`src/rtl/i2c_scl_gen_pkg.sv`:
```
// Shared definitions for the I2C SCL burst generator: FSM states and default widths.
package i2c_scl_gen_pkg;

   typedef enum logic [1:0] {
      S_IDLE,
      S_LOW,
      S_HIGH_WAIT,
      S_HIGH
   } scl_state_t;

   localparam int unsigned DEF_DIV_W       = 10;
   localparam int unsigned DEF_CNT_W       = 4;
   localparam int unsigned DEF_STRETCH_MAX = 4095;
   localparam int unsigned DEF_STRETCH_W   = 12;
   localparam int unsigned MIN_HALF        = 2;

endpackage

```
`src/rtl/i2c_scl_gen_sync.sv`:
```
// Two-flop synchroniser for open-drain pad inputs; resets to the released (high) level.
module i2c_sync
   import i2c_scl_gen_pkg::*;
(
   input  logic clk,
   input  logic rst,
   input  logic d,
   output logic q
);

   logic r_meta;
   logic r_sync;

   always_ff @(posedge clk) begin
      if (rst) begin
         r_meta <= 1'b1;
         r_sync <= 1'b1;
      end else begin
         r_meta <= d;
         r_sync <= r_meta;
      end
   end

   assign q = r_sync;

endmodule

```
`src/rtl/i2c_scl_gen.sv`:
```
// SCL burst engine: emits n_cycles SCL pulses at a programmable half-period,
// waits out slave clock stretching with a timeout, and emits phase ticks for the shifter.
module i2c_scl_gen
   import i2c_scl_gen_pkg::*;
#(
   parameter int unsigned DIV_W       = DEF_DIV_W,
   parameter int unsigned CNT_W       = DEF_CNT_W,
   parameter int unsigned STRETCH_MAX = DEF_STRETCH_MAX,
   parameter int unsigned STRETCH_W   = DEF_STRETCH_W
) (
   input  logic             clk,
   input  logic             rst,
   input  logic             start,
   input  logic             abort,
   input  logic [DIV_W-1:0] half_period,
   input  logic [CNT_W-1:0] n_cycles,
   input  logic             scl_in,
   output logic             scl_oe,
   output logic             tick_drive,
   output logic             tick_sample,
   output logic             tick_rise,
   output logic             tick_fall,
   output logic             busy,
   output logic             done,
   output logic             stretch_timeout
);

   scl_state_t r_state, w_state_nx;
   logic [DIV_W-1:0]     r_half, w_half_nx, r_ctr, w_ctr_nx;
   logic [CNT_W-1:0]     r_rem, w_rem_nx;
   logic [STRETCH_W-1:0] r_sctr, w_sctr_nx;
   logic r_zero_pend, w_zero_pend_nx;
   logic r_scl_oe, r_drive, r_sample, r_rise, r_fall, r_busy, r_done, r_to;
   logic w_scl_oe_nx, w_drive_nx, w_sample_nx, w_rise_nx, w_fall_nx, w_done_nx, w_to_nx;
   logic w_scl_s;
   logic [DIV_W-1:0] w_half_in, w_half_mid, w_half_last;

   i2c_sync u_scl_sync (
      .clk (clk),
      .rst (rst),
      .d   (scl_in),
      .q   (w_scl_s)
   );

   assign w_half_in   = (half_period < DIV_W'(MIN_HALF)) ? DIV_W'(MIN_HALF) : half_period;
   assign w_half_mid  = r_half >> 1;
   assign w_half_last = r_half - DIV_W'(1);

   always_comb begin
      w_state_nx     = r_state;
      w_half_nx      = r_half;
      w_ctr_nx       = r_ctr;
      w_rem_nx       = r_rem;
      w_sctr_nx      = r_sctr;
      w_zero_pend_nx = 1'b0;
      w_scl_oe_nx    = r_scl_oe;
      w_drive_nx     = 1'b0;
      w_sample_nx    = 1'b0;
      w_rise_nx      = 1'b0;
      w_fall_nx      = 1'b0;
      // an empty burst reports done one cycle after acceptance, like a real burst's edge timing
      w_done_nx      = r_zero_pend;
      w_to_nx        = 1'b0;

      case (r_state)
         S_IDLE: begin
            w_scl_oe_nx = 1'b0;
            if (start) begin
               if (n_cycles != '0) begin
                  w_state_nx  = S_LOW;
                  w_half_nx   = w_half_in;
                  w_rem_nx    = n_cycles;
                  w_ctr_nx    = '0;
                  w_scl_oe_nx = 1'b1;
               end else begin
                  w_zero_pend_nx = 1'b1;
               end
            end
         end
         S_LOW: begin
            w_drive_nx = (r_ctr == w_half_mid);
            if (r_ctr == w_half_last) begin
               w_state_nx  = S_HIGH_WAIT;
               w_scl_oe_nx = 1'b0;
               w_ctr_nx    = '0;
               w_sctr_nx   = STRETCH_W'(1);
            end else begin
               w_ctr_nx = r_ctr + DIV_W'(1);
            end
         end
         S_HIGH_WAIT: begin
            if (r_sctr == STRETCH_W'(STRETCH_MAX)) begin
               w_state_nx = S_IDLE;
               w_to_nx    = 1'b1;
               w_sctr_nx  = '0;
            end else if (w_scl_s) begin
               w_state_nx = S_HIGH;
               w_rise_nx  = 1'b1;
               w_ctr_nx   = '0;
            end else begin
               w_sctr_nx = r_sctr + STRETCH_W'(1);
            end
         end
         S_HIGH: begin
            w_sample_nx = (r_ctr == w_half_mid);
            if (r_ctr == w_half_last) begin
               w_ctr_nx = '0;
               if (r_rem == CNT_W'(1)) begin
                  w_state_nx = S_IDLE;
                  w_done_nx  = 1'b1;
                  w_rem_nx   = '0;
               end else begin
                  w_state_nx  = S_LOW;
                  w_rem_nx    = r_rem - CNT_W'(1);
                  w_fall_nx   = 1'b1;
                  w_scl_oe_nx = 1'b1;
               end
            end else begin
               w_ctr_nx = r_ctr + DIV_W'(1);
            end
         end
         default: w_state_nx = S_IDLE;
      endcase

      if (abort) begin
         w_state_nx     = S_IDLE;
         w_ctr_nx       = '0;
         w_sctr_nx      = '0;
         w_zero_pend_nx = 1'b0;
         w_scl_oe_nx    = 1'b0;
         w_drive_nx     = 1'b0;
         w_sample_nx    = 1'b0;
         w_rise_nx      = 1'b0;
         w_fall_nx      = 1'b0;
         w_done_nx      = 1'b0;
         w_to_nx        = 1'b0;
      end
   end

   always_ff @(posedge clk) begin
      if (rst) begin
         r_state     <= S_IDLE;
         r_half      <= '0;
         r_ctr       <= '0;
         r_rem       <= '0;
         r_sctr      <= '0;
         r_zero_pend <= 1'b0;
         r_scl_oe    <= 1'b0;
         r_drive     <= 1'b0;
         r_sample    <= 1'b0;
         r_rise      <= 1'b0;
         r_fall      <= 1'b0;
         r_busy      <= 1'b0;
         r_done      <= 1'b0;
         r_to        <= 1'b0;
      end else begin
         r_state     <= w_state_nx;
         r_half      <= w_half_nx;
         r_ctr       <= w_ctr_nx;
         r_rem       <= w_rem_nx;
         r_sctr      <= w_sctr_nx;
         r_zero_pend <= w_zero_pend_nx;
         r_scl_oe    <= w_scl_oe_nx;
         r_drive     <= w_drive_nx;
         r_sample    <= w_sample_nx;
         r_rise      <= w_rise_nx;
         r_fall      <= w_fall_nx;
         r_busy      <= (w_state_nx != S_IDLE);
         r_done      <= w_done_nx;
         r_to        <= w_to_nx;
      end
   end

   assign scl_oe          = r_scl_oe;
   assign tick_drive      = r_drive;
   assign tick_sample     = r_sample;
   assign tick_rise       = r_rise;
   assign tick_fall       = r_fall;
   assign busy            = r_busy;
   assign done            = r_done;
   assign stretch_timeout = r_to;

endmodule

```
`config.mk`:
```
export PLATFORM = asap7
export DESIGN_NAME = i2c_scl_gen
export DESIGN_NICKNAME = d
export VERILOG_FILES = /design/src/rtl/i2c_scl_gen_pkg.sv /design/src/rtl/i2c_scl_gen_sync.sv /design/src/rtl/i2c_scl_gen.sv
export SDC_FILE = /design/constraint.sdc
export NUM_CORES = 1
export LEC_CHECK = 0
export ABC_AREA = 0
export BUFFER_PORTS_ARGS = -buffer_cell BUFx2_ASAP7_75t_R
export CAP_MARGIN = 20
export CORE_MARGIN = 1
export CORE_UTILIZATION = 25
export CORNER = WC
export CTS_CLUSTER_DIAMETER = 20
export DETAILED_ROUTE_END_ITERATION = 8
export PLACE_DENSITY = 0.5
export SLEW_MARGIN = 10
export SYNTH_ARGS = -nofsm -noshare
export SYNTH_HDL_FRONTEND = slang
export SYNTH_SLANG_ARGS = --single-unit
export TNS_END_PERCENT = 50
```
`constraint.sdc`:
```
# times in ps, capacitances in fF
create_clock -name clk -period 690 [get_ports clk]
set_input_delay 69 -clock clk [delete_from_list [all_inputs] [get_ports clk]]
set_output_delay 69 -clock clk [all_outputs]
set_load 2 [all_outputs]
```
`asap7_excerpts/config.mk`:
```
# Excerpt of asap7/config.mk
# The design's config.mk overrides what is set with ?=.
export DONT_USE_CELLS          = *x1p*_ASAP7* *xp*_ASAP7*
export DONT_USE_CELLS          += SDF* ICG*
export IO_PLACER_H             ?= M4
export IO_PLACER_V             ?= M5
export PLACE_DENSITY ?= 0.60
export MIN_ROUTING_LAYER       ?= M2
export MIN_CLK_ROUTING_LAYER   ?= M4
export MAX_ROUTING_LAYER       ?= M7
```
`asap7_excerpts/tech.lef`:
```
# Excerpt of asap7/lef/asap7_tech_1x_201209.lef
LAYER M1
  TYPE ROUTING ;
  DIRECTION VERTICAL ;
  PITCH 0.036 ;
  WIDTH 0.018 ;
END M1
LAYER M2
  TYPE ROUTING ;
  DIRECTION HORIZONTAL ;
  WIDTH 0.018 ;
  PITCH 0.045 0.036 ;
END M2
LAYER M3
  TYPE ROUTING ;
  DIRECTION VERTICAL ;
  PITCH 0.036 ;
  WIDTH 0.018 ;
END M3
LAYER M4
  TYPE ROUTING ;
  DIRECTION HORIZONTAL ;
  PITCH 0.048 ;
  WIDTH 0.024 ;
END M4
LAYER M5
  TYPE ROUTING ;
  DIRECTION VERTICAL ;
  PITCH 0.048 ;
  WIDTH 0.024 ;
END M5
LAYER M6
  TYPE ROUTING ;
  DIRECTION HORIZONTAL ;
  PITCH 0.064 ;
  WIDTH 0.032 ;
END M6
LAYER M7
  TYPE ROUTING ;
  DIRECTION VERTICAL ;
  PITCH 0.064 ;
  WIDTH 0.032 ;
  TYPE ROUTING ;
  DIRECTION VERTICAL ;
END M7
# Excerpt of asap7/lef/asap7sc7p5t_28_R_1x_220121a.lef
SITE asap7sc7p5t
  CLASS CORE ;
  SIZE 0.054 BY 0.270 ;
END asap7sc7p5t
```
`asap7_excerpts/setRC.tcl`:
```
# Excerpt of asap7/setRC.tcl
# Resistance in kohm and capacitance in fF, per um of wire. Final timing uses extracted values instead.
set_layer_rc -layer M2 -resistance 4.62311E-02 -capacitance 1.84542E-01
set_layer_rc -layer M3 -resistance 3.63251E-02 -capacitance 1.53955E-01
set_layer_rc -layer M4 -resistance 2.03083E-02 -capacitance 1.89434E-01
set_layer_rc -layer M5 -resistance 1.93005E-02 -capacitance 1.71593E-01
set_layer_rc -layer M6 -resistance 1.18619E-02 -capacitance 1.76146E-01
set_layer_rc -layer M7 -resistance 1.25311E-02 -capacitance 1.47030E-01
set_wire_rc -signal -resistance 3.23151E-02 -capacitance 1.73323E-01
set_wire_rc -clock -resistance 5.13971E-02 -capacitance 1.44549E-01
```
`asap7_excerpts/cells.lib`:
```
/* Parts of the Liberty data used for synthesis and timing (excerpt, values as in the source).
   Cells: for some kinds of gate, the type with the most instances after synthesis (run 1). Some
   cells of the worst setup path after synthesis (run 1) are included. Some of that path's arcs have
   their delay table, with only the index points near the path's slews and loads. Where several
   tables fit an arc's edges, the slowest sets its delay; tables that set no delay on this path are
   left out. All files have the units and conditions of the first. Other cells, attributes and
   tables are omitted. */
/* asap7/lib/NLDM/asap7sc7p5t_AO_RVT_SS_nldm_211120.lib.gz */
library (asap7sc7p5t_AO_RVT_SS_nldm_211120) {
  delay_model : table_lookup;
  capacitive_load_unit (1,ff);
  leakage_power_unit : "1pW";
  time_unit : "1ps";
  voltage_unit : "1V";
  input_threshold_pct_fall : 50;
  input_threshold_pct_rise : 50;
  nom_temperature : 100;
  nom_voltage : 0.63;
  output_threshold_pct_fall : 50;
  output_threshold_pct_rise : 50;
  slew_lower_threshold_pct_fall : 10;
  slew_lower_threshold_pct_rise : 10;
  slew_upper_threshold_pct_fall : 90;
  slew_upper_threshold_pct_rise : 90;
  operating_conditions (PVT_0P63V_100C) {
    process : 1;
    temperature : 100;
    voltage : 0.63;
  }
  cell (AO21x1_ASAP7_75t_R) {
    area : 0.08748;
    leakage_power () {
      value : 1595.57;
    }
    pin (Y) {
      direction : output;
      function : "(A1 * A2) + (B)";
    }
    pin (A1) {
      direction : input;
      capacitance : 0.514506;
    }
    pin (A2) {
      direction : input;
      capacitance : 0.528252;
    }
    pin (B) {
      direction : input;
      capacitance : 0.529141;
    }
  }
}
/* asap7/lib/NLDM/asap7sc7p5t_INVBUF_RVT_SS_nldm_220122.lib.gz */
library (asap7sc7p5t_INVBUF_RVT_SS_nldm_211120) {
  lu_table_template (delay_template_7x7_x1) {
    variable_1 : input_net_transition;
    variable_2 : total_output_net_capacitance;
  }
  cell (BUFx2_ASAP7_75t_R) {
    area : 0.0729;
    leakage_power () {
      value : 1885.9;
    }
    pin (Y) {
      direction : output;
      function : "A";
    }
    pin (A) {
      direction : input;
      capacitance : 0.5065;
    }
  }
  cell (BUFx3_ASAP7_75t_R) {
    area : 0.08748;
    pin (Y) {
      direction : output;
      function : "A";
      timing () {
        related_pin : "A";
        timing_sense : positive_unate;
        timing_type : combinational;
        cell_fall (delay_template_7x7_x1) {
          index_1 ("10, 20, 40");
          index_2 ("1.44, 2.88");
          values ( \
            "26.432, 29.8185", \
            "30.0864, 33.4763", \
            "37.0392, 40.4033" \
          );
        }
      }
    }
    pin (A) {
      direction : input;
      capacitance : 0.587707;
    }
  }
  cell (INVx1_ASAP7_75t_R) {
    area : 0.04374;
    leakage_power () {
      value : 707.158;
    }
    pin (Y) {
      direction : output;
      function : "!A";
    }
    pin (A) {
      direction : input;
      capacitance : 0.578766;
    }
  }
}
/* asap7/lib/NLDM/asap7sc7p5t_OA_RVT_SS_nldm_211120.lib.gz */
library (asap7sc7p5t_OA_RVT_SS_nldm_211120) {
  lu_table_template (delay_template_7x7_x1) {
    variable_1 : input_net_transition;
    variable_2 : total_output_net_capacitance;
  }
  cell (OA211x2_ASAP7_75t_R) {
    area : 0.11664;
    pin (Y) {
      direction : output;
      function : "(A1 * B * C) + (A2 * B * C)";
      timing () {
        related_pin : "A1";
        timing_sense : positive_unate;
        timing_type : combinational;
        cell_fall (delay_template_7x7_x1) {
          index_1 ("10, 20");
          index_2 ("1.44, 2.88");
          values ( \
            "49.9649, 56.0692", \
            "52.2261, 58.3237" \
          );
        }
      }
    }
    pin (A1) {
      direction : input;
      capacitance : 0.452518;
    }
    pin (A2) {
      direction : input;
      capacitance : 0.481403;
    }
    pin (B) {
      direction : input;
      capacitance : 0.364942;
    }
    pin (C) {
      direction : input;
      capacitance : 0.375156;
    }
  }
}
/* asap7/lib/NLDM/asap7sc7p5t_SEQ_RVT_SS_nldm_220123.lib */
library (asap7sc7p5t_SEQ_RVT_SS_nldm_220123) {
  cell (DFFHQNx1_ASAP7_75t_R) {
    area : 0.2916;
    leakage_power () {
      value : 3148.24;
    }
    pin (QN) {
      direction : output;
      function : "IQN";
    }
    pin (CLK) {
      direction : input;
      capacitance : 0.446638;
    }
    pin (D) {
      direction : input;
      capacitance : 0.524726;
    }
    ff (IQN,IQNN) {
      clocked_on : "CLK";
      next_state : "!D";
    }
  }
}
/* asap7/lib/NLDM/asap7sc7p5t_SIMPLE_RVT_SS_nldm_211120.lib.gz */
library (asap7sc7p5t_SIMPLE_RVT_SS_nldm_211120) {
  lu_table_template (delay_template_7x7_x1) {
    variable_1 : input_net_transition;
    variable_2 : total_output_net_capacitance;
  }
  cell (AND2x4_ASAP7_75t_R) {
    area : 0.1458;
    pin (Y) {
      direction : output;
      function : "(A * B)";
      timing () {
        related_pin : "B";
        timing_sense : positive_unate;
        timing_type : combinational;
        cell_rise (delay_template_7x7_x1) {
          index_1 ("40, 80");
          index_2 ("2.88, 5.76, 11.52");
          values ( \
            "37.8685, 43.4613, 53.421", \
            "46.6679, 52.425, 62.5623" \
          );
        }
      }
    }
    pin (A) {
      direction : input;
      capacitance : 0.952813;
    }
    pin (B) {
      direction : input;
      capacitance : 0.914873;
    }
  }
  cell (AND3x1_ASAP7_75t_R) {
    area : 0.08748;
    leakage_power () {
      value : 1507.8;
    }
    pin (Y) {
      direction : output;
      function : "(A * B * C)";
    }
    pin (A) {
      direction : input;
      capacitance : 0.548668;
    }
    pin (B) {
      direction : input;
      capacitance : 0.511133;
    }
    pin (C) {
      direction : input;
      capacitance : 0.510343;
    }
  }
  cell (OR4x1_ASAP7_75t_R) {
    area : 0.10206;
    pin (Y) {
      direction : output;
      function : "(A) + (B) + (C) + (D)";
      timing () {
        related_pin : "D";
        timing_sense : positive_unate;
        timing_type : combinational;
        cell_fall (delay_template_7x7_x1) {
          index_1 ("10, 20, 40");
          index_2 ("0.72, 1.44, 2.88");
          values ( \
            "57.9101, 64.2198, 74.318", \
            "59.705, 66.0229, 76.118", \
            "62.8918, 69.2171, 79.3043" \
          );
        }
      }
    }
    pin (A) {
      direction : input;
      capacitance : 0.553988;
    }
    pin (B) {
      direction : input;
      capacitance : 0.50988;
    }
    pin (C) {
      direction : input;
      capacitance : 0.505853;
    }
    pin (D) {
      direction : input;
      capacitance : 0.524946;
    }
  }
  cell (XNOR2x2_ASAP7_75t_R) {
    area : 0.16038;
    pin (Y) {
      direction : output;
      function : "(A * B) + (!A * !B)";
      timing () {
        related_pin : "A";
        timing_sense : negative_unate;
        timing_type : combinational;
        when : "!B";
        cell_fall (delay_template_7x7_x1) {
          index_1 ("10, 20, 40");
          index_2 ("1.44, 2.88");
          values ( \
            "52.5217, 58.1019", \
            "55.9613, 61.532", \
            "62.1239, 67.681" \
          );
        }
      }
    }
    pin (A) {
      direction : input;
      capacitance : 0.902191;
    }
    pin (B) {
      direction : input;
      capacitance : 0.858791;
    }
  }
}
```
=== Use of the excerpt's cells after synthesis (run 1) ===
{| class="wikitable"
|+ Cells by type
! cell type !! count !! area of all instances (µm²)
|-
| DFFHQNx1 || 49 || 14.288
|-
| INVx1 || 44 || 1.925
|-
| AND3x1 || 26 || 2.274
|-
| BUFx2 || 23 || 1.677
|-
| AO21x1 || 20 || 1.750
|-
| OA211x2 || 19 || 2.216
|-
| XNOR2x2 || 16 || 2.566
|-
| OR4x1 || 8 || 0.816
|-
| BUFx3 || 4 || 0.350
|-
| AND2x4 || 1 || 0.146
|-
| types not in the excerpt (27) || 158 || 17.365
|-
| all cells || 368 || 45.373
|}

=== Slew, load and delay along the worst setup path after synthesis (run 1) ===
No wires, ideal clock.

* Path type: register -> register
* Launch clock arrival: 0.0 ps

{| class="wikitable"
|+ Arc by arc
! cell type !! timing arc !! edges !! input slew (ps) !! fanout !! load capacitance (fF) !! cell delay (ps)
|-
| DFFHQNx1 || CLK -> QN || rise -> rise || 0.0 || 6 || 5.00 || 102.8
|-
| AND5x2 || E -> Y || rise -> rise || 87.1 || 6 || 4.16 || 82.4
|-
| AND2x4 || B -> Y || rise -> rise || 45.0 || 3 || 2.09 || 37.4
|-
| XNOR2x2 || A -> Y || rise -> fall || 16.3 || 1 || 0.52 || 51.1
|-
| OR4x1 || D -> Y || fall -> fall || 14.4 || 3 || 1.96 || 68.7
|-
| OR4x2 || B -> Y || fall -> fall || 35.2 || 7 || 4.08 || 85.1
|-
| AND2x2 || B -> Y || fall -> fall || 42.2 || 3 || 1.84 || 42.8
|-
| OA211x2 || A1 -> Y || fall -> fall || 18.2 || 1 || 0.59 || 48.2
|-
| BUFx3 || A -> Y || fall -> fall || 20.1 || 1 || 0.52 || 28.0
|}

* Data arrival time: 546.5 ps
* Data required time: 681.8 ps
* Setup slack: 135.2 ps

==> impl_metrics.ini, run 1 <==
[yosys]
synth.area.top_cells = DFFHQNx1 31%, XNOR2x2 5.7%, AND3x1 5.0%, OA211x2 4.9%, AND2x2 4.8%
yosysTopAreaCell = DFFHQNx1
synth-async-reset-ratio_pct = 0
synth_most_common_cell = DFFHQNx1
yosysSeqAreaShare_pct = 31.49
avgSynthCellArea_um2 = 0.1233
synth_fp_nets = 387
synth_cell_types = 37
netlist_area_um2 = 45.37
yosys_most_used_dff = DFFHQNx1
synth_warnings = 1
synth_top_area_share_pct = 31.49
ys_top_cells_by_count = 49 x DFFHQNx1, 44 x INVx1, 26 x AND3x1, 25 x AND2x2, 23 x BUFx2
yosys_register_bits = 49
netlist_instances = 368

[floorplan]
ios = 27
die_h_um = 15.47
fp.coreArea_um2 = 177.2
start_util_pct = 25.61
die-width_um = 15.47
rows = 49
die-area_um2 = 239.4

[drt]
drcViolationCount = 0
via_count = 3045
viasPerCell = 6.479
wirelength_um = 860
ant_nets = 0
firstDrtPassIters = 3
post_drt_wl_per_cell_um = 1.830
drtIter0Drc = 99

[sta]
hold_viol_final = 0
worstMarginPinSlew_ps = 221.4
tns_ps = 0
drv_slew = 0
setup-violations-final = 0
layout_min_cycle_time_ps = 563.9
rsz0062_at_grt = false
timing.fmax_mhz = 1773
relSlewSlack_pct = 30.80
fin_crit_sh_pct = 81.72
finalClockSkew_ps = 6.119

[outcome]
status = finished, final reports clean

[clocking]
htree_levels = 2
cts_sinks = 49
cts_tree = built
cts.clk_slew.worst_paths_ps = 40
post_cts_resized = 0
cts_buffers = 5
clock_latency_ps = 85
postCtsSetupBuffers = 0
clockRootBuffer = BUFx4
cts_buffer_depth = 2
holdBufCountCts = 0

[critical_path]
crit_required_ps = 773
criticalPathCategory = flip-flop to flip-flop
worstPathArrival_ps = 647
critPathMaxStageDelay_ps = 125
crit_path_cell_trace = AND5x2 -> AND2x4 -> XNOR2x2 -> OR4x1 -> OR4x2 -> AND3x1 -> OA211x2
cp-start-kind = flip-flop
crit_path_max_fanout = 8
critPathCaptureType = flip-flop
crit_slowest_cell = DFFHQNx1

[global_routing]
grt_max_degree = 19
grt_pass1_wl_um = 1414
grt_pass1_vias = 2911
overflow = 0
grt.total_usage_pct = 4.535

[placement]
port_buffers = 26
hpwl_um = 669.9
place_area_um2 = 47.84
gp_congestion = 0.5581

[pwr]
power_density_nw_per_um2 = 2707
p_leak_nw = 575.5
worst_ir_drop_vdd_mv = 0.6277

[cells_and_area]
nets = 392
drive_gt1_share_pct = 35.75
diodes = 0
syn2layout_area_growth_pct = 7.005
final_cell_area_um2 = 48.55

[worst_hold_path]
hp-class = input pin to flip-flop

[flow_run]
cap_violations = 0
[cells by family (layout without fill, tap and decap cells)]
group / after synthesis / in the layout / share of synthesized area [%]
AND/OR/NAND/NOR: 143 / 143 / 29.85
AO/OA/AOI/OAI: 78 / 78 / 20.57
buffers and inverters: 74 / 78 / 9.608
flip-flops: 49 / 49 / 31.49
XOR/XNOR: 24 / 24 / 8.483
[per-layer routing]
layer  track usage (%)  routed length (µm)  vias up
M1                   -                   -     1278
M2               10.59                 381     1624
M3               8.406                 399      118
M4               1.467                  46       25
M5               1.728                  33        0
M6                   0                   0        0
M7                   0                   0        -
[worst paths after layout]
kind                                                   start                      end  slack, ps  cells past startpoint
worst max-delay path                  r_half[1]$_SDFFE_PP0P_   r_sctr[6]$_SDFFE_PP0P_        126                      7
worst min-delay path                                     rst   r_half[1]$_SDFFE_PP0P_          9                      2
worst max register to register        r_half[1]$_SDFFE_PP0P_   r_sctr[6]$_SDFFE_PP0P_        126                      7
worst min register to register  u_scl_sync.r_meta$_SDFF_PP1_  u_scl_sync.q$_SDFF_PP1_         66                      1
[per-stage QoR]
stage	total power, mW	setup WS [ps]	instances	hold WS (ps)	util [%]
detailed placement	0.09898	132.3	464	70.39	27.00
CTS	0.1326	126.4	470	7.003	27.40
global placement	0.09889	137.6	464	71.61	27.00
floorplan	0.09674	135.2	368	62.00	-
finish	0.1314	126.1	470	9.271	27.40
global route	0.1362	110.6	470	4.128	27.40
[state kept, by name (all words and copies together) (netlist names), 2 cells and up]
signal   count
r_ctr       10
r_half      10
r_rem        4
r_sctr      12
r_state      2
[power breakdown]
part           total, mW  internal, mW  leakage [nW]  switching (mW)
Sequential        0.0710        0.0680           129         0.00291
Combinational     0.0251        0.0136           434          0.0111
Clock             0.0353        0.0151          12.5          0.0202
Total              0.131        0.0966           575          0.0342
[worst max-delay path, delay by kind of cell, from the launching register on]
kind | cells | cell delay [ps]
simple gates | 5 | 331
compound gates | 1 | 52
flops | 1 | 125
xor+xnor | 1 | 52
[layout by cell type (no fill, tap or decap), types with 6 or more instances in the layout]
cell | netlist | final
AO221x1 | 6 | 6
AND3x1 | 26 | 26
AND2x2 | 25 | 25
NAND2x1 | 20 | 20
AND4x1 | 8 | 8
DFFHQNx1 | 49 | 49
AO21x1 | 20 | 20
OR3x1 | 16 | 16
OR2x2 | 14 | 14
XNOR2x2 | 16 | 16
OA211x2 | 19 | 19
NOR2x1 | 9 | 9
XOR2x2 | 8 | 8
BUFx2 | 23 | 28
OR4x1 | 8 | 8
INVx1 | 44 | 44
OAI21x1 | 9 | 9
OA21x2 | 6 | 6
[final cells by class]
| class | instances | area [µm²] |
|---|---|---|
| flip-flops and latches | 49 | 14.29 |
| clock buffers | 6 | 0.7144 |
| inverters | 44 | 1.925 |
| multi-input cells | 245 | 26.73 |
| well taps | 98 | 2.858 |
| repair buffers | 28 | 2.041 |
| fillers | 829 | 128.6 |
Note: power is estimated with default switching activity, not from simulation.
==> run 2: changes to the inputs <==
- clock period: 690 -> 580 ps (I/O delays scaled with it)
==> run 2 against run 1 <==
- worst hold slack improved by 8.8 ps
- setup slack got worse by 98 ps
- count of clock-buffer cells in the layout increased by 1
- non-clock buffer count increased by 21
- via count increased by 5.9%
- clock power increased by 19%
- utilization increased by 0.90 points
- cell area increased by 3.3%
- critical endpoint is now r_sctr[5]$_SDFFE_PP0P_
- first-iteration DRC count decreased by 24%
- die area unchanged
==> impl_metrics.ini, run 2 (synthesis results as in run 1) <==
[outcome]
status = finished, final reports clean

[drt]
via_count = 3225
ant_nets = 0
drtIter0Drc = 75
post_drt_wl_per_cell_um = 1.793
firstDrtPassIters = 4
m2Wirelength_um = 386
wirelength_um = 884
m3WireLength_um = 412
m4_length_um = 55
drcViolationCount = 0
viasPerCell = 6.542

[floorplan]
die-width_um = 15.47
rows = 49
die_h_um = 15.47
ios = 27
die-area_um2 = 239.4
start_util_pct = 25.61
fp.coreArea_um2 = 177.2

[clocking]
cts_buffers = 5
htree_levels = 2
postCtsSetupBuffers = 0
cts_buffer_depth = 2
post_cts_resized = 0
clock_latency_ps = 87
cts.clk_slew.worst_paths_ps = 42
clockRootBuffer = BUFx4
cts_sinks = 49
cts_tree = built

[critical_path]
worstPathArrival_ps = 636
crit_path_max_fanout = 7
critPathCaptureType = flip-flop
cp-start-kind = flip-flop
criticalPathCategory = flip-flop to flip-flop
startpoint = r_half[3]$_SDFFE_PP0P_
crit_required_ps = 664
timing.rr.start = r_half[3]$_SDFFE_PP0P_

[global_routing]
grt_pass1_vias = 3069
overflow = 0
grt_max_degree = 19
grt_pass1_wl_um = 1428
grt.total_usage_pct = 4.559

[sta]
relSlewSlack_pct = 28.11
timing.hold.ws_ps = 18.06
hold_viol_final = 0
drv_slew = 0
layout_min_cycle_time_ps = 552.2
setup-violations-final = 0
tns_ps = 0
fin_crit_sh_pct = 95.20
rsz0062_at_grt = false
final.setup.worst_slack_ps = 27.85
timing.fmax_mhz = 1811
worstMarginPinSlew_ps = 230.0
finalClockSkew_ps = 7.023

[cells_and_area]
drive_gt1_share_pct = 39.49
final_common_cell = BUFx2
top_register = r_sctr
diodes = 0
nets = 413
syn2layout_area_growth_pct = 10.51
layout_common_cells = 50 x BUFx2, 49 x DFFHQNx1, 44 x INVx1, 26 x AND3x1, 25 x AND2x2
largest_reg_flops = 12
top_regs = r_sctr x12, r_ctr x10, r_half x10

[worst_hold_path]
hold_path_startpoint = half_period[5]
hp-class = input pin to flip-flop

[pwr]
power_density_nw_per_um2 = 3142
p_leak_nw = 604.1
worst_ir_drop_vdd_mv = 0.9177

[placement]
hpwl_um = 690.4
port_buffers = 26
dp_worst_setup_slack_ps = 35.49
gp_congestion = 0.5447

[flow_run]
cap_violations = 0
[run 2: changes by cell type in the layout (fill, tap and decap cells not counted), sizes merged]
cell	delta
INV	+1
BUF	+22
[run 2: power by group]
group	internal [mW]	switching [mW]	leakage (nW)
Clock	0.0166	0.0255	12.1
Combinational	0.0169	0.0147	463
Sequential	0.0808	0.00236	129
Total	0.114	0.0426	604
[run 2: critical path, stage by stage, from the launching register on]
cell and delay (ps):
DFFHQNx1 113, AND5x2 86, AND2x4 39, XNOR2x2 52, OR4x1 71, OR4x2 92, AND2x2 47, OA211x2 49
[run 2: area by class of cell]
type                       count  area (µm²)
sequential                    49       14.29
clock buffer                   7      0.6998
clock inverter                 1     0.07290
tap                           98       2.858
fill                         790       127.0
multi-input combinational    245       26.73
timing repair buffer          49       3.572
inverter                      44       1.925
[run 2: path summary, 6_finish.rpt]
| check | end | slack, ps | depth (start not counted) |
|---|---|---|---|
| min | r_half[5]$_SDFFE_PP0P_ | 18 | 2 |
| min reg2reg | u_scl_sync.q$_SDFF_PP1_ | 66 | 1 |
| max reg2reg | r_sctr[5]$_SDFFE_PP0P_ | 28 | 7 |
| max | r_sctr[5]$_SDFFE_PP0P_ | 28 | 7 |
[run 2: what timing repair did]
item | CTS | global route
hold buffers | 3 | 0
setup endpoints to repair | 0 | 0
endpoints found under the hold margin | 3 | 0
[run 2: per-stage QoR]
step / util [%] / std cells / total power [mW] / area [µm²]
floorplan: - / 368 / 0.1150 / 45.37
global placement: 27.74 / 482 / 0.1184 / 49.15
detailed placement: 27.74 / 482 / 0.1185 / 49.15
CTS: 28.30 / 493 / 0.1589 / 50.14
global route: 28.30 / 493 / 0.1628 / 50.14
finish: 28.30 / 493 / 0.1575 / 50.14
[run 2: metal layers]
layer / vias to the layer above / share of wire, % / global-route usage (%)
M1: 1322 / - / -
M2: 1732 / 44 / 10.49
M3: 145 / 47 / 8.581
M4: 26 / 6.2 / 1.484
M5: 0 / 3.4 / 1.728
M6: 0 / 0 / 0
M7: - / 0 / 0
==> run 3: changes to the inputs <==
- BUFFER_PORTS_ARGS: -buffer_cell BUFx2_ASAP7_75t_R -> unset
- DONT_BUFFER_PORTS: unset -> 1
- PLACE_DENSITY: 0.5 -> 0.49
==> run 3 against run 2 <==
- clock skew down 0.56 ps
- power down 0.34%
- combinational power down 3%
- wire length up 4.0%
==> impl_metrics.ini, run 3 (synthesis results as in run 1) <==
[drt]
post_drt_wl_per_cell_um = 1.923
wirelength_um = 919
m4_length_um = 51
viasPerCell = 6.722
firstDrtPassIters = 3
drtIter0Drc = 60
ant_nets = 0
m3WireLength_um = 408
m2Wirelength_um = 432
drcViolationCount = 0
via_count = 3213

[floorplan]
ios = 27
start_util_pct = 25.61
die_h_um = 15.47
rows = 49
die-area_um2 = 239.4
fp.coreArea_um2 = 177.2
die-width_um = 15.47

[clocking]
cts.clk_slew.worst_paths_ps = 44
htree_levels = 2
cts_tree = built
cts_sinks = 49
postCtsSetupBuffers = 0
clockRootBuffer = BUFx4
holdBufCountCts = 14
cts_buffer_depth = 2
clock_latency_ps = 85
cts_buffers = 5
post_cts_resized = 0

[critical_path]
crit_path_max_fanout = 7
cp-start-kind = flip-flop
criticalPathCategory = flip-flop to flip-flop
worstPathArrival_ps = 635
r2r_slack_ps = 30
reg2regPathDepth = 7
reg2reg_to = r_sctr[6]$_SDFFE_PP0P_
critPathCaptureType = flip-flop
startpoint = r_half[3]$_SDFFE_PP0P_
timing.rr.start = r_half[3]$_SDFFE_PP0P_
endpoint = r_sctr[6]$_SDFFE_PP0P_
crit_required_ps = 664

[cells_and_area]
drive_gt1_share_pct = 37.11
nets = 398
layout_common_cells = 49 x DFFHQNx1, 44 x INVx1, 35 x BUFx2, 26 x AND3x1, 25 x AND2x2
fin_cells = 478
final_common_cell = DFFHQNx1
largest_reg_flops = 12
top_register = r_sctr
top_regs = r_sctr x12, r_ctr x10, r_half x10
diodes = 0
syn2layout_area_growth_pct = 8.098

[sta]
hold_viol_final = 0
finalClockSkew_ps = 6.462
fin_crit_sh_pct = 94.90
worstMarginPinSlew_ps = 232.4
rsz0062_at_grt = false
tns_ps = 0
setup-violations-final = 0
layout_min_cycle_time_ps = 550.4
relSlewSlack_pct = 27.39
final.setup.worst_slack_ps = 29.56
timing.fmax_mhz = 1817
drv_slew = 0

[pwr]
fin_total_pwr_uw = 157.0
worst_ir_drop_vdd_mv = 0.8630
p_leak_nw = 581.2
power_density_nw_per_um2 = 3201

[global_routing]
grt_pass1_vias = 2994
grt.total_usage_pct = 4.722
overflow = 0
grt_pass1_wl_um = 1479
grt_max_degree = 19

[flow_run]
cap_violations = 0

[placement]
gp_congestion = 0.5558
hpwl_um = 696.4
port_buffers = 0
dp_worst_setup_slack_ps = 34.43
place_inst = 455

[outcome]
status = finished, final reports clean

[worst_hold_path]
hp-class = input pin to flip-flop
run 3: cell types whose count changed in the layout (fill, tap and decap cells not counted), sizes merged:
cell / previous run / this run
BUF: 56 / 41
run 3: per-stage QoR:
| stage | hold slack (ps) | util, % | cell area, µm² |
|---|---|---|---|
| after detailed placement | 52.90 | 26.63 | 47.18 |
| after CTS | 0.5791 | 27.64 | 48.97 |
| final | 8.921 | 27.68 | 49.05 |
| after global placement | 52.60 | 26.63 | 47.18 |
| after global routing | 2.452 | 27.68 | 49.05 |
| after floorplan | 51.00 | - | 45.37 |
run 3: layout make-up:
type                            instances  area (µm²)
Clock inverter                          1     0.07290
Clock buffer                            7      0.6998
Fill cell                             814       128.1
Inverter                               44       1.925
Sequential cell                        49       14.29
Timing Repair Buffer                   34       2.479
Multi-Input combinational cell        245       26.73
Tap cell                               98       2.858
run 3: how the worst min path moves through the flow:
stage / start / endpoint / depth (start not counted) / slack (ps)
after CTS: scl_in / u_scl_sync.r_meta$_SDFF_PP1_ / 2 / 0.6
after floorplan: rst / r_half[1]$_SDFFE_PP0P_ / 1 / 51
after global routing: n_cycles[1] / r_rem[1]$_SDFFE_PP0P_ / 2 / 2
after detailed placement: rst / r_half[1]$_SDFFE_PP0P_ / 1 / 53
after global placement: rst / r_half[1]$_SDFFE_PP0P_ / 1 / 53
final: n_cycles[1] / r_rem[1]$_SDFFE_PP0P_ / 2 / 9
run 3: power by group:
part	switching, mW	total, mW	internal [mW]
Clock	0.0261	0.0426	0.0166
Combinational	0.0142	0.0310	0.0164
Sequential	0.00238	0.0833	0.0808
run 3: per-layer routing:
layer / GRT usage, % / share of wire [%]
M2: 11.81 / 47
M3: 8.544 / 44
M4: 1.402 / 5.5
M5: 1.322 / 2.8
M6: 0 / 0
M7: 0 / 0
run 3: critical path, stage by stage, from the launching register on:
cell,delay [ps]
DFFHQNx1,113
AND5x2,86
AND2x4,39
XNOR2x2,52
OR4x1,70
OR4x2,91
AND3x1,44
OA211x2,51
